===== src/rtl/vxc_result_collector.sv =====
// vxc_result_collector
// Receiving end of the vector-times-constant datapath. Each chunk_valid strobe
// in COLLECT becomes one registered result-memory write at consecutive word
// addresses. Lanes past the programmed vector length are zeroed, and finish is
// raised once the expected number of chunks has been written.
//
// Optional feature: define VXC_RESULT_CHECKSUM_EN to add a running XOR
// checksum output covering every word written since the last start.
//
// Handshake: there is no back-pressure. start and chunk_valid are one-cycle
// strobes that are sampled on the rising clock edge. A chunk that arrives while
// the collector is not expecting one is dropped and sets the sticky overflow
// flag. A start that arrives during COLLECT is ignored.
module vxc_result_collector #(
    parameter int ELEMENT_WIDTH = 32,
    parameter int NO_OF_UNITS   = 8,
    parameter int ADDR_WIDTH    = 10,
    parameter int BASE_ADDR     = 0
) (
    input  logic                                 clk,
    input  logic                                 reset,
    input  logic                                 start,
    input  logic [31:0]                          total,
    input  logic [ELEMENT_WIDTH*NO_OF_UNITS-1:0] chunk_in,
    input  logic                                 chunk_valid,
    output logic                                 mem_we,
    output logic [ADDR_WIDTH-1:0]                mem_addr,
    output logic [ELEMENT_WIDTH*NO_OF_UNITS-1:0] mem_wdata,
    output logic [31:0]                          chunks_written,
    output logic                                 busy,
    output logic                                 finish,
    output logic                                 overflow,
    output logic [1:0]                           dbg_state
`ifdef VXC_RESULT_CHECKSUM_EN
    ,
    output logic [ELEMENT_WIDTH-1:0]             checksum
`endif
);

    localparam int CHUNK_W = ELEMENT_WIDTH * NO_OF_UNITS;

    typedef enum logic [1:0] {
        IDLE    = 2'd0,
        COLLECT = 2'd1,
        DONE    = 2'd2
    } state_t;

    state_t                 state;
    state_t                 next_state;
    logic [31:0]            total_q;
    logic [31:0]            expected;
    logic [31:0]            total_rounded;
    logic [31:0]            expected_calc;
    logic [63:0]            chunk_base;
    logic [CHUNK_W-1:0]     masked;
    logic                   start_take;
    logic                   accept;
    logic                   stray;
    logic [ADDR_WIDTH-1:0]  base_addr;

    assign base_addr = ADDR_WIDTH'(BASE_ADDR);

    // Chunk count for a new run, computed as a ceiling divide of the element count
    always_comb begin
        total_rounded = total + 32'(NO_OF_UNITS - 1);
        expected_calc = total_rounded / 32'(NO_OF_UNITS);
    end

    // Classify this cycle's strobes: a start that is taken, a chunk that is accepted, or a stray chunk
    always_comb begin
        start_take = start && (state != COLLECT);
        accept     = chunk_valid && (state == COLLECT) && (chunks_written < expected);
        stray      = chunk_valid && !accept && !start_take;
    end

    // Zero every lane whose global element index lies past the programmed total (lane 0 is the MSBs)
    always_comb begin
        masked     = chunk_in;
        chunk_base = 64'(chunks_written) * 64'(NO_OF_UNITS);
        for (int lane = 0; lane < NO_OF_UNITS; lane++) begin
            if ((chunk_base + 64'(lane)) >= {32'd0, total_q}) begin
                masked[(NO_OF_UNITS-1-lane)*ELEMENT_WIDTH +: ELEMENT_WIDTH] = '0;
            end
        end
    end

    // FSM state register
    always_ff @(posedge clk) begin
        if (reset) begin
            state <= IDLE;
        end else begin
            state <= next_state;
        end
    end

    // FSM next state: leave COLLECT only after the final write has been issued
    always_comb begin
        next_state = state;
        case (state)
            IDLE, DONE: begin
                if (start) begin
                    next_state = (expected_calc == 32'd0) ? DONE : COLLECT;
                end
            end
            COLLECT: begin
                if (mem_we && (chunks_written == expected)) begin
                    next_state = DONE;
                end
            end
            default: next_state = IDLE;
        endcase
    end

    // FSM outputs, decoded from the state register only
    always_comb begin
        busy      = (state == COLLECT);
        finish    = (state == DONE);
        dbg_state = state;
    end

    // Write port, chunk counter and run parameters; a start clears the run, an accepted chunk issues one write
    always_ff @(posedge clk) begin
        if (reset) begin
            mem_we         <= 1'b0;
            mem_addr       <= '0;
            mem_wdata      <= '0;
            chunks_written <= '0;
            overflow       <= 1'b0;
            total_q        <= '0;
            expected       <= '0;
        end else begin
            mem_we <= 1'b0;
            if (start_take) begin
                total_q        <= total;
                expected       <= expected_calc;
                chunks_written <= '0;
                overflow       <= 1'b0;
            end else begin
                if (accept) begin
                    mem_we         <= 1'b1;
                    mem_addr       <= base_addr + chunks_written[ADDR_WIDTH-1:0];
                    mem_wdata      <= masked;
                    chunks_written <= chunks_written + 32'd1;
                end
                if (stray) begin
                    overflow <= 1'b1;
                end
            end
        end
    end

`ifdef VXC_RESULT_CHECKSUM_EN
    logic [ELEMENT_WIDTH-1:0] word_xor;

    // XOR-fold the lanes of the word currently being written
    always_comb begin
        word_xor = '0;
        for (int lane = 0; lane < NO_OF_UNITS; lane++) begin
            word_xor = word_xor ^ mem_wdata[lane*ELEMENT_WIDTH +: ELEMENT_WIDTH];
        end
    end

    // Running checksum: fold in each written word; cleared when a new run starts
    always_ff @(posedge clk) begin
        if (reset) begin
            checksum <= '0;
        end else if (start_take) begin
            checksum <= '0;
        end else if (mem_we) begin
            checksum <= checksum ^ word_xor;
        end
    end
`endif

endmodule


===== config.mk =====
export PLATFORM = ihp-sg13g2
export DESIGN_NAME = vxc_result_collector
export DESIGN_NICKNAME = d
export VERILOG_FILES = /design/src/rtl/vxc_result_collector.sv
export SDC_FILE = /design/constraint.sdc
export NUM_CORES = 1
export LEC_CHECK = 0
export ABC_CLOCK_PERIOD_IN_PS = 1800
export BUFFER_PORTS_ARGS = -buffer_cell sg13g2_buf_2
export CAP_MARGIN = 20
export CORE_AREA = 18 18 555 290
export DETAILED_ROUTE_END_ITERATION = 8
export DIE_AREA = 0 0 573 308
export GPL_TIMING_DRIVEN = 0
export PLACE_DENSITY = 0.4
export SLEW_MARGIN = 30
export SYNTH_ARGS = -nofsm -noshare
export SYNTH_HDL_FRONTEND = slang
export SYNTH_SLANG_ARGS = --single-unit

===== constraint.sdc =====
create_clock -name clk -period 1.8 [get_ports clk]
set_input_delay 0.36 -clock clk [delete_from_list [all_inputs] [get_ports clk]]
set_output_delay 0.36 -clock clk [all_outputs]
set_load 0.1 [all_outputs]

# Yosys cells after proc, flatten, opt, wreduce, memory -nomap -nowiden

Cells that the tools add are included.

Flip-flop bits (word level): 363
Latch bits: 0
Bits in writable memories: 0
ROM bits: 0
Bits of input ports: 292
Output and inout port bits: 304
Word-level logic and storage cells: 60
Memories: 0

Add/sub/neg operators: 9
Multipliers: 0
Div/mod/pow operators: 0
$lt $le $gt $ge: 9
Eq/ne operators: 6
Shift-type cells: 0
Mux-type cells: 13
Bitwise gates (word level): 1
Reductions and logical operators: 14

Operators with widths:

| cell                  | number |
|---|---|
| $mux 32               | 8 |
| $ge 36x32->1          | 7 |
| $add 35x3->36 const B | 4 |
| $add 35x2->36 const B | 2 |
| $add 35x1->36 const B | 1 |
| $ge 35x32->1          | 1 |
| $add 32x1->32 const B | 1 |
| $add 32x3->32 const B | 1 |
| $eq 32x29->1          | 1 |
| $logic_not 32->1      | 1 |
| $lt 32x29->1          | 1 |
| $logic_and 1x1->1     | 6 |
| $mux 2                | 3 |
| $ne 2x1->1 const B    | 2 |
| $pmux 2 s2            | 1 |
| $reduce_and 2->1      | 2 |
| $reduce_or 2->1       | 2 |
| $eq 2x1->1 const B    | 1 |
| $eq 2x2->1 const B    | 1 |
| $logic_not 1->1       | 2 |
| $logic_not 2->1       | 1 |
| $ne 2x2->1 const B    | 1 |
| $mux 1                | 1 |
| $not 1->1             | 1 |

# Logic depth before layout (Yosys ltp)

Gate-level depths: netlist of the first run.

Word-level depth: 6
Mapped depth: 13
Mapped depth without buffers: 8

# Worst setup path before layout of the first run

No wires, ideal clock.

Path type: flip-flop to flip-flop
Start point: reg state[0] (netlist: dbg_state[0])
End point: reg mem_wdata[100]
Setup time: 0.116 ns
Data arrival time: 2.017 ns
Required time: 1.684 ns
Path slack: -0.333 ns
Cell stages (with the launch flop): 12
Buffers on the path: 4
Period minus slack after synthesis: 2.133 ns
Cells stage by stage: dfrbpq_1 > buf_1 > nand2b_1 > inv_1 > nand3_1 > a21oi_2 > nand4_1 > buf_4 > nor4_1 > buf_4 > buf_8 > a21o_1

Cells in the longest elaborated chain, start to end: 4
Elaborated cells between the ends (all ways): 7
Classes of those cells: eq/ne: 2; bitwise: 1; reduce/logical: 4

Ends and longest elaborated chain:

| item                              | line | text |
|---|---|---|
| start: declaration                | 48   | `state_t state;` |
| start signal: assignment          | 92   | `state <= next_state;` |
| $eq 2x1->1                        | -    |  |
| via busy                          | 30   | `output logic busy,` |
| $logic_and 1x1->1 (2 in a row)    | 72   | `accept = chunk_valid && (state == COLLECT) && (chunks_written < expected);` |
| $reduce_and 2->1 (no source line) | -    |  |
| end signal: assignment            | 142  | `mem_wdata <= masked;` |
| end: declaration                  | 28   | `output logic [ELEMENT_WIDTH*NO_OF_UNITS-1:0] mem_wdata,` |

The timed path passes the listed nets, and every way through them passes these cells.
A chain may end at the register's enable or synchronous reset.

# Worst setup path after layout of the first run

Start point: reg chunks_written[17]
End point: reg mem_wdata[234]

Cells in the longest elaborated chain, start to end: 3
Elaborated cells between the ends (all ways): 5
Classes of those cells: order compare: 2; mux: 1; reduce/logical: 2

Ends and longest elaborated chain:

| item                              | line | text |
|---|---|---|
| start: declaration                | 29   | `output logic [31:0] chunks_written,` |
| start signal: assignment          | 143  | `chunks_written <= chunks_written + 32'd1;` |
| $lt 32x29->1                      | 72   |  |
| $logic_and 1x1->1                 | 72   |  |
| $reduce_and 2->1 (no source line) | -    |  |

Parallel ways exist; a longest one is shown, timed or not.

==> results, run 1 <==
- Setup violations remaining at the end of the flow were counted as 308.
- The checks that failed: negative setup slack.
- The CTS tree is done.
- The flow inserted 0 tap cells.
- The library cell used most frequently in the layout, excluding fill and tap cells, is sg13g2_buf_2.
- The launch instance of the worst register-to-register path is chunks_written[17].
- Dividing total power by cell area gives a power density of 426 nW/µm².
- The worst hold path belongs to the class input pin to flip-flop.
- The total overflow left after global routing is 0.
- For this run, the leading register cell type out of synthesis is sg13g2_dfrbpq_1.
- Among all stages on the critical path, the largest delay is contributed by sg13g2_nand3b_1.
- The first TritonRoute pass finished after 4 iterations.
- The setup check on the worst reg-to-reg path leaves a slack of -0.61 ns.
- In this run, synthesis produced a sequential element count of 363.
- The floorplan step set the die width to 573 µm.
- The area of all placed cells without fillers is 51600 µm².
- The worst register-to-register path ends at mem_wdata[234].
- For this design the total switching power over the nets is 0.00478 W.
- The worst path buffer plus inverter count is 11.
- The worst hold path was traced through 2 stages.
- The final number of max-transition violations came to 0.
- Per report_power, the clock group accounts for 33.8% of the total.
- The number of I/O pins is 596.
- In the routed layout, each cell is associated on average with a via count of 5.38.
- The total routed wirelength is 125000 µm.
- The final number of hold-violating endpoints is 0.
- For this run, the slowest stage of the critical path takes 0.22 ns.
- The first-pass GRT wire length is 169000 µm.
- The net count of the finished layout is 3606.
- The total DRC errors in the routed layout is 0.
- After the first detailed-routing iteration, the DRC count stood at 949.
- Averaged over all synthesized cells, the footprint is 16.6 µm².
- The number of instances in the synthesized netlist is 2075.
- Dividing the detail-routed wire length by the instance count gives 37.8 µm.
- After synthesis, flip-flops and latches occupy 51.7% of the total area.
- The switching power share of the total is 21.8%.
- The critical path goes through buf_8, buf_16, buf_1, buf_2, xor2_1, nor4_2, nand3_1, buf_4, nor4_2, buf_4, nand3b_1, buf_4, o21ai_1, nor4_2, buf_8, buf_16, buf_16, buf_16, a21o_1.
- TritonCTS created 55 clock buffers.
- In the finished design, the share of the clock period the worst path needs comes to 134%.
- The global router's overall resource usage is 8.82%.
- The worst voltage drop across the vdd grid is 7.76 mV.
- The clock tree root driver cell is sg13g2_buf_16.
- The combinational share of power is 13.8%.
- The max-fanout violation count is 0.
- The fraction of final layout cells sized beyond drive strength 1 is 30.3%.
- The worst setup path category is flip-flop to flip-flop.
- The count of standard-cell rows is 71.
- The final critical path time including I/O delays and setup is 2.41 ns.
- The initial utilization of the core area, before any placement, comes to 23.9%.
- The global placement routability congestion is 0.510.
- Across the run, the number of max-cap violations was 0.
- Among cell families on the critical path, the largest total delay comes from buffers and inverters.
- The signal arrival time at the worst endpoint is 2.59 ns.
- Data on the critical path is required at its endpoint by 1.98 ns.
- The number of inserted filler cells in the final layout is 9336.
- The number of buffers between clock root and the deepest sink is 3.
- The via count of the first global-routing pass is 18800.
- The HPWL after detailed placement is 104000 µm.
- The start point of the worst hold path is chunk_in[165].
- Port buffering added 569 buffers.
- The internal power of the cells is 0.0172 W.
- Across the routed clock network, the largest skew measured is 0.0177 ns.
- The total power draw is 0.0220 W.
- Setup repair after global routing could not meet its margin everywhere.
- The nature of the critical path startpoint is a flip-flop.
- Static timing analysis puts the maximum clock frequency at 0.415 GHz.
- The maximum level of the CTS H-tree is 3.
- In this run the cell area of the synthesized design comes to 34400 µm².
- The placed cell area is 43200 µm².
- The overall die area is 176000 µm².
- The capturing element type of the critical path is a flip-flop.
- In the layout the commonest cells are sg13g2_buf_2 (616), sg13g2_tiehi (363), sg13g2_inv_1 (353), sg13g2_dfrbpq_1 (330), sg13g2_a21o_1 (261).
- The clock sink count is 363.
- The cell that appears most often on the critical path is sg13g2_buf_16.
- The number of antenna violations at the first check in global routing came to 0.
- The analysis attributes to cell leakage a power of 6160 nW.
- For the pin with the worst max-slew slack, the measured transition is 0.516 ns.
- Along the worst path, the maximum fanout reaches 8.
- Entering global routing, the biggest net connects 9 pins.
- Before CTS, the worst setup slack after placement is -1.54 ns.
- The run finished, with violations left.
- For this run, the number of Yosys warnings is 1.
- The worst-case reg-to-reg path depth is 19.
- Across all layers, the routed design uses 17800 vias.
- The worst hold path terminates at mem_wdata[165].
- At the later pin of the worst-skew pair, clock insertion delay measures 0.31 ns.
- The part of the total power dissipated in sequential elements is 52.4%.
- From synthesis to final layout, the design area changed by 50.2%.
- The cts-stage hold buffer count is 0.
- Measured against its own limit, the worst slew margin works out to 79.4%.
- The region available for standard cell placement spans 144000 µm².
- The minimum setup slack in the final design is -0.610 ns.
- The repair_antennas step left the layout with diodes totalling 0.
- The number of distinct standard cells referenced by the synthesized netlist is 36.
- After clock tree synthesis, the clock-pin slew on the worst setup and hold paths is 0.03 ns.
- Measured along the y axis, the die boundary spans 308 µm.
- The number of antenna-violating nets in the routed design is 0.
## through the flow
step	hold WS, ns	cells	setup TNS (ns)	util, %
6_report	0.237	3315	-144.61	35.9
5_1_grt	0.136	3315	-196.23	35.9
4_1_cts	0.149	3277	-122.42	35.2
3_5_place_dp	0.284	3133	-361.23	30.0
3_3_place_gp	0.279	3006	-246.65	29.3
2_1_floorplan	0.273	2437	0	-
## power groups by stage
stage | sequential [W] | clock, W | combinational (W)
2_1_floorplan | 0.0124 | 0 | 0.000824
3_3_place_gp | 0.0116 | 0 | 0.00245
3_5_place_dp | 0.0116 | 0 | 0.00255
4_1_cts | 0.0115 | 0.00757 | 0.00296
5_1_grt | 0.0115 | 0.00792 | 0.00322
6_report | 0.0115 | 0.00743 | 0.00304
## worst max-delay path by stage
stage	start	endpoint	slack, ns	depth (start not counted)
floorplan	chunks_written[27]	mem_wdata[225]	0.007	13
global placement	chunks_written[31]	dbg_state[1]	-0.90	7
detailed placement	chunks_written[31]	chunks_written[21]	-1.54	12
CTS	chunks_written[17]	mem_wdata[102]	-0.50	14
global route	chunks_written[17]	mem_wdata[211]	-0.73	14
finish	chunks_written[17]	mem_wdata[234]	-0.61	19
## state kept, by name, indices dropped and copies added, names as in the netlist
| signal | count |
|---|---|
| total_q | 32 |
| expected | 29 |
| mem_addr | 10 |
| dbg_state | 2 |
| mem_we | 1 |
| mem_wdata | 256 |
| overflow | 1 |
| chunks_written | 32 |
## cell usage after synthesis, types with 31 or more instances
library cell / number / area, µm²
sg13g2_dfrbpq_1: 363 / 17800
sg13g2_xnor2_1: 31 / 450
sg13g2_a21oi_1: 52 / 472
sg13g2_o21ai_1: 54 / 490
sg13g2_inv_1: 355 / 1930
sg13g2_buf_4: 44 / 639
sg13g2_buf_2: 34 / 308
sg13g2_nor2b_1: 53 / 481
sg13g2_nor3_1: 274 / 2490
sg13g2_a22oi_1: 60 / 651
sg13g2_nor2_1: 50 / 363
sg13g2_a21o_1: 261 / 3310
sg13g2_nand2b_1: 49 / 445
sg13g2_buf_1: 98 / 711
sg13g2_nand2_1: 55 / 399
sg13g2_nand3_1: 34 / 308
## final cells by class
cell class	count	area [µm²]	area share, %
plain buffers	194	3360	6.51
multi-input cells	1146	12500	24.3
repair buffers	836	10700	20.7
tie cells	363	2630	5.10
flip-flops and latches	363	17800	34.6
inverters	355	1940	3.76
clock buffers	58	2630	5.10
## repair_timing
item                       4_1_cts  5_1_grt
setup buffers                   93       52
setup endpoints to repair      331      333
gates cloned                     0        0
pin swaps                      265       96
resized for setup              398       74
## cell families after synthesis
kind of cell,Yosys count,synth area share [%]
AOI/OAI and AO/OA,440,14.9
xor gates and xnor gates,60,2.53
buffers and inverters,565,13.1
DFF,363,51.7
muxes,7,0.369
other,1,0.0211
and+or+nand+nor,639,17.4
## routing by layer
layer	share of wire [%]	GRT usage, %	vias to the layer above	wire length (µm)
Metal2	50	19.3	8249	62200
Metal5	0.20	0	-	251
Metal3	48	16.1	316	60300
Metal4	2.0	0.234	21	2490
Metal1	-	-	9240	-
Power figures use the tool's default switching activity.
==> run 2: changes to the inputs <==
--- a/config.mk
+++ b/config.mk
@@ -6,7 +6,7 @@
 export NUM_CORES = 1
 export LEC_CHECK = 0
 export ABC_CLOCK_PERIOD_IN_PS = 1800
-export BUFFER_PORTS_ARGS = -buffer_cell sg13g2_buf_2
+export BUFFER_PORTS_ARGS = -buffer_cell sg13g2_buf_1
 export CAP_MARGIN = 20
 export CORE_AREA = 18 18 555 290
 export DETAILED_ROUTE_END_ITERATION = 8
==> run 2 against run 1 <==
The run still ends with negative setup slack unresolved. Critical path depth decreased by 3. Count of clock-buffer cells in the layout is the same. Sequential share of layout area rose by 1.0 points. Largest cell class unchanged. Routed wire length decreased by 1.3%. Critical endpoint is now mem_wdata[42].
==> results, run 2 (same netlist as run 1, synthesis figures left out) <==
- The fraction of final layout cells sized beyond drive strength 1 is 13.1%.
- At the end of routability-driven placement, the weighted congestion stood at 0.508.
- The area of all placed cells without fillers is 50200 µm².
- The first-iteration detailed-routing DRC count is 845.
- The overall via count from detail_route is 17800.
- The area growth from synthesis to layout is 45.9%.
- The horizontal die dimension is 573 µm.
- The final number of max-transition violations is 0.
- The final critical path time including I/O delays and setup is 2.29 ns.
- Summed over all layers, the routed wires come to 124000 µm.
- The maximum achievable frequency is 0.437 GHz.
- For the final database, setup skew stands at 0.0181 ns.
- The launch point of the worst path is chunks_written[11].
- The end point of the critical path is mem_wdata[42].
- Setup violations remaining at the end of the flow were counted as 298.
- For flop-to-flop paths, the worst setup slack is -0.49 ns.
- The maximum level of the CTS H-tree is 3.
- The wire length per cell is 37.6 µm.
- Of all nets on the critical path, the largest fanout is 8.
- Before CTS, the worst setup slack after placement is -1.51 ns.
- In this run the power density over the cells is 435 nW/µm².
- The largest register by flop count is mem_wdata.
- The end of the worst register-to-register path is mem_wdata[42].
- The worst-case reg-to-reg path depth is 16.
- The number of inserted filler cells in the final layout is 9413.
- Setup repair after global routing could not meet its margin everywhere.
- From bottom edge to top edge, the die measures 308 µm.
- In the layout the commonest cells are sg13g2_buf_1 (747), sg13g2_tiehi (363), sg13g2_inv_1 (354), sg13g2_dfrbpq_1 (333), sg13g2_a21o_1 (261).
- After detailed placement, the total cell area comes to 42200 µm².
- Across every metal layer, demand over resource in global routing totals 8.78%.
- After detailed routing, the number of remaining DRC violations is 0.
- The detailed placement HPWL is 102000 µm.
- In the finished design, the share of the clock period the worst path needs comes to 127%.
- The net count of the finished layout is 3579.
- The leakage dissipation is 6200 nW.
- The number of antenna violations at the first check in global routing is 0.
- For this floorplan the total number of well-tap instances is 0.
- The number of CTS-inserted buffers is 55.
- The worst setup path is captured at a flip-flop.
- The flow ran to the end, but the final reports show violations.
- The worst setup path category is flip-flop to flip-flop.
- The count of standard-cell rows is 71.
- 596 I/O pins were placed.
- The measured slew at the worst slew-check pin is 0.502 ns.
- The number of buffers between clock root and the deepest sink is 3.
- The CTS tree is done.
- In this run the standard cell core region covers 144000 µm².
- The flip-flop count of the largest register after layout is 256.
- The clock drives 363 sinks.
- For the worst setup path, the data required time is 1.97 ns.
- After detailed routing, the number of vias per cell comes to 5.40.
- The cts-stage hold buffer count is 0.
- The first-pass GRT wire length is 168000 µm.
- The initial utilization of the core area, before any placement, comes to 23.9%.
- Across the run, the number of max-cap violations was 0.
- The max-fanout violation count is 0.
- The number of antenna diodes in the final layout is 0.
- STA classifies the critical path startpoint as a flip-flop.
- The clock reaches the later pin of the worst-skew pair after 0.31 ns.
- The final number of hold-violating endpoints was 0.
- The path category of the worst min-delay check is input pin to flip-flop.
- In this run the critical register-to-register path is launched from chunks_written[11].
- The commonest non-fill, non-tap cell in the layout is sg13g2_buf_1.
- The number of antenna-violating nets in the routed design is 0.
- VDD sags by at most 6.07 mV.
- The final reports fail on negative setup slack.
- Entering global routing, the biggest net connects 9 pins.
- Measured against its own limit, the worst slew margin works out to 80.0%.
- In this run the tool buffered the top-level ports with 569 buffer cells.
- The via count of the first global-routing pass is 18900.
- The overflow left after global routing is 0.
- The clock-pin slew on the worst setup and hold paths is 0.03 ns.
- The floorplan step defined a die boundary enclosing 176000 µm².
- In the final layout, the registers with the most flip-flops are mem_wdata x256, chunks_written x32, total_q x32.
- The first-pass iteration count of the detailed router is 5.
- In the post-route analysis, the smallest setup slack over all paths is -0.489 ns.
- The clock tree root driver cell is sg13g2_buf_16.
- At the worst endpoint, the arrival time is 2.46 ns.
-- run 2: per-layer routing --
metal	GRT usage, %	wire length (µm)	up-vias
Metal3	15.9	59700	283
Metal5	0.179	721	-
Metal4	0.0994	1870	18
Metal1	-	-	9189
Metal2	19.3	61400	8279
-- run 2: layout make-up --
| class | instances | area (µm²) | area share, % |
|---|---|---|---|
| clock buffer | 58 | 2630 | 5.24 |
| sequential | 363 | 17800 | 35.6 |
| timing repair buffer | 803 | 9030 | 18.0 |
| buffer | 200 | 3490 | 6.97 |
| multi-input combinational | 1146 | 12600 | 25.1 |
| tie | 363 | 2630 | 5.25 |
| inverter | 355 | 1940 | 3.86 |
-- run 2: report_power, final --
group	switching, W	total (W)	internal (W)
clock	0.00275	0.00744	0.00469
combinational	0.00191	0.00289	0.000981
sequential	0.000124	0.0115	0.0114
-- run 2: how the worst min path moves through the flow --
stage / start / end / slack, ns / depth (start not counted)
after floorplan: expected[18] / expected[18] / 0.27 / 2
after detailed placement: chunks_written[30] / chunks_written[30] / 0.28 / 1
after global routing: chunk_in[204] / mem_wdata[204] / 0.13 / 2
after global placement: chunks_written[31] / chunks_written[31] / 0.28 / 1
final: chunk_in[202] / mem_wdata[202] / 0.23 / 2
after CTS: chunk_in[41] / mem_wdata[41] / 0.12 / 2
-- run 2: worst max-delay path, cell delays in order, from the launching register on --
cell,delay [ns]
sg13g2_dfrbpq_2,0.18
sg13g2_buf_2,0.08
sg13g2_buf_1,0.17
sg13g2_nand2b_1,0.15
sg13g2_and2_1,0.12
sg13g2_o21ai_1,0.16
sg13g2_a221oi_1,0.19
sg13g2_a21o_1,0.16
sg13g2_nand4_1,0.13
sg13g2_buf_4,0.14
sg13g2_buf_8,0.09
sg13g2_nor4_2,0.12
sg13g2_buf_8,0.14
sg13g2_buf_16,0.08
sg13g2_buf_16,0.07
sg13g2_buf_16,0.07
sg13g2_a21o_1,0.10
-- run 2: timing repair --
item,CTS,global route
gates resized for setup,426,74
setup endpoints to repair,348,346
pin swaps,261,76
setup buffers,86,27
-- run 2: through the flow --
stage	setup TNS [ns]	utilization (%)	hold slack [ns]	cells	total power [W]
after floorplan	0	-	0.273	2437	0.0132
after global placement	-240.79	28.6	0.278	3006	0.0139
after detailed placement	-353.24	29.3	0.283	3133	0.0140
after CTS	-121.17	34.5	0.122	3273	0.0220
after global routing	-167.54	34.8	0.129	3288	0.0225
final	-119.75	34.8	0.233	3288	0.0218
==> run 3: changes to the inputs <==
--- a/config.mk
+++ b/config.mk
@@ -12,7 +12,7 @@
 export DETAILED_ROUTE_END_ITERATION = 8
 export DIE_AREA = 0 0 573 308
 export GPL_TIMING_DRIVEN = 0
-export PLACE_DENSITY = 0.4
+export PLACE_DENSITY_LB_ADDON = 0.15
 export SLEW_MARGIN = 30
 export SYNTH_ARGS = -nofsm -noshare
 export SYNTH_HDL_FRONTEND = slang
==> run 3 against run 2 <==
The run still ends with negative setup slack unresolved. Total power about the same. Combinational power grew 2%. Die area is the same. Maximum frequency down 5.1%. Sequential cell count is the same. Critical path depth down 1. Clock power shrank 0.5%. Global-route usage down 0.12 points. Routed wire length fell by 1.3%. Largest power group unchanged.
==> results, run 3 (same netlist as run 1, synthesis figures left out) <==
- The flow ran to the end, but the final reports show violations.
- The checks that failed: negative setup slack.
- The cts-stage hold buffer count is 0.
- The repair_antennas step left the layout with diodes totalling 0.
- The total routed wirelength is 122000 µm.
- In this run the worst setup path begins at chunks_written[17].
- The cell count after placement is 3133.
- The number of antenna violations at the first check in global routing is 1.
- With fillers left out, the area of the finished cells amounts to 51000 µm².
- The relative slew slack is 78.8%.
- The register with the most flip-flops in the layout has 256 of them.
- Setup violations remaining at the end of the flow were counted as 299.
- The tool flagged a number of max-cap violations equal to 0.
- The final critical-path share of the clock period is 134%.
- The placed cell area is 42200 µm².
- The flow inserted 0 tap cells.
- The path category of the worst min-delay check is input pin to flip-flop.
- OpenSTA, run right after detailed placement, puts the worst setup slack at -1.46 ns.
- In this run the critical register-to-register path is captured at mem_wdata[50].
- Once detail routing completed, the nets flagged for antenna violations numbered 0.
- The hold path depth is 2.
- The ratio of total power to cell area is 429 nW/µm².
- The share of total power dissipated in the clock network is 33.8%.
- Across all layers, the routed design uses 17600 vias.
- The worst setup path category is flip-flop to flip-flop.
- The die is 573 µm wide.
- The hold-critical path endpoint is mem_wdata[189].
- The via count of the first global-routing pass was 19200.
- The overflow left after global routing is 0.
- The max-fanout violation count is 0.
- After the last flow step, the layout net total stands at 3588.
- The internal power of the cells is 0.0171 W.
- Global routing used 8.67% of the available tracks across all layers.
- The number of buffers between clock root and the deepest sink is 3.
- The clock sink count is 363.
- The final number of hold-violating endpoints is 0.
- The worst hold path begins at chunk_in[189].
- The capturing element type of the critical path is a flip-flop.
- The final cell count without fillers is 3297.
- Clock-pin slew was measured on the worst setup and hold paths at 0.03 ns.
- After detailed routing, the number of vias per cell comes to 5.33.
- Entering global routing, the biggest net connects 9 pins.
- Along the worst path, the maximum fanout reaches 8.
- The H-tree was split into 3 levels.
- The worst-case reg-to-reg path depth is 15.
- The switching power share of the total is 21.8%.
- Clock tree synthesis inserted a total of 55 buffers.
- For the worst setup path, the data required time is 1.98 ns.
- STA classifies the critical path startpoint as a flip-flop.
- The commonest non-fill, non-tap cell in the layout is sg13g2_buf_1.
- At the later pin of the worst-skew pair, clock insertion delay measures 0.31 ns.
- The total power draw is 0.0219 W.
- The worst voltage drop across the vdd grid is 9.82 mV.
- The count of standard-cell rows is 71.
- The wire length per cell is 37.0 µm.
- The total DRC errors in the routed layout is 0.
- The analysis attributes to net switching a power of 0.00476 W.
- The count of buffers added on input and output ports is 569.
- The measured slew at the worst slew-check pin is 0.531 ns.
- The setup skew after layout is 0.0235 ns.
- The floorplan step defined a die boundary enclosing 176000 µm².
- The die is 308 µm tall.
- The setup slack of the most critical reg-to-reg path is -0.61 ns.
- The first-pass iteration count of the detailed router is 4.
- The smallest clock period supported by the final layout is computed as 2.41 ns.
- The fraction of final layout cells sized beyond drive strength 1 is 15.3%.
- The detailed placement HPWL is 101000 µm.
- The worst hold margin is 0.230 ns.
- The signal arrival time at the worst endpoint is 2.59 ns.
- The tree is rooted in a sg13g2_buf_16.
- The combinational share of power is 13.5%.
- The final number of max-transition violations is 0.
- The first global-routing pass estimated 165000 µm of wire.
- Per report_power, the sequential group accounts for 52.6% of the total.
- The core area is 144000 µm².
- The congestion estimate from routability-driven global placement came to 0.510.
- The startpoint identified for the worst register-to-register timing path is chunks_written[17].
- Leaving out fill and tap cells, the most frequent cells in the layout are sg13g2_buf_1 (742), sg13g2_tiehi (363), sg13g2_inv_1 (353), sg13g2_dfrbpq_1 (333), sg13g2_a21o_1 (261).
- The starting density of the core is 23.9%.
- In the final layout, the registers with the most flip-flops are mem_wdata x256, chunks_written x32, total_q x32.
- Relative to the synthesized area, the layout overhead comes to 48.2%.
- Setup repair after global routing could not meet its margin everywhere.
- The maximum achievable frequency is 0.415 GHz.
- The minimum setup slack in the final design is -0.611 ns.
- In this run the count of I/O pins placed on the die edge is 596.
- TritonCTS built the clock tree.
- Ranked by flip-flop count, first place goes to mem_wdata.
- Summed over all cells, the static leakage comes to 6160 nW.
- The detailed router finished its first iteration with 626 violations.
==> run 3: repair_timing <==
| item | CTS | global route |
|---|---|---|
| resized for setup | 394 | 170 |
| pin swaps | 272 | 67 |
| endpoints found under the setup margin | 330 | 319 |
| setup buffers | 89 | 30 |
==> run 3: cell type report <==
class	instances	area (µm²)
Buffer	202	3520
Tie cell	363	2630
Clock buffer	58	2630
Timing Repair Buffer	810	9340
Inverter	355	1940
Sequential cell	363	17800
Fill cell	9350	93100
Multi-Input combinational cell	1146	13100
==> run 3: routing by layer <==
layer | global-route usage, % | wire [µm]
Metal4 | 0.0308 | 905
Metal3 | 16.8 | 62700
Metal5 | 0.116 | 478
Metal2 | 17.8 | 58100
==> run 3: how the worst max path moves through the flow <==
stage                          to  slack, ns  depth (start not counted)
2_1_floorplan      mem_wdata[225]      0.007                         13
3_3_place_gp       mem_wdata[112]      -0.89                         11
3_5_place_dp   chunks_written[19]      -1.46                         12
4_1_cts            mem_wdata[126]      -0.59                         14
5_1_grt            mem_wdata[100]      -0.71                         14
6_report            mem_wdata[50]      -0.61                         15
==> run 3: power groups by stage <==
stage          sequential, W  combinational (W)  clock [W]
2_1_floorplan         0.0124           0.000824          0
3_3_place_gp          0.0116            0.00234          0
3_5_place_dp          0.0116            0.00241          0
4_1_cts               0.0115            0.00282    0.00755
5_1_grt               0.0115            0.00314    0.00788
6_report              0.0115            0.00295    0.00740
==> run 3: stage by stage <==
step / setup TNS (ns) / util [%]
after CTS: -145.79 / 34.4
after global placement: -242.29 / 28.6
final: -157.96 / 35.4
after global routing: -188.30 / 35.4
after floorplan: 0 / -
after detailed placement: -357.90 / 29.3
==> run 3: worst max-delay path: stages (launching register included) <==
cell	delay, ns
sg13g2_dfrbpq_2	0.19
sg13g2_buf_8	0.08
sg13g2_buf_16	0.07
sg13g2_nand2b_1	0.08
sg13g2_o21ai_1	0.10
sg13g2_o21ai_1	0.08
sg13g2_a221oi_1	0.44
sg13g2_a21o_1	0.24
sg13g2_nand4_1	0.15
sg13g2_buf_4	0.14
sg13g2_buf_1	0.08
sg13g2_nor4_2	0.20
sg13g2_buf_8	0.17
sg13g2_buf_16	0.09
sg13g2_buf_16	0.07
sg13g2_a21o_1	0.10
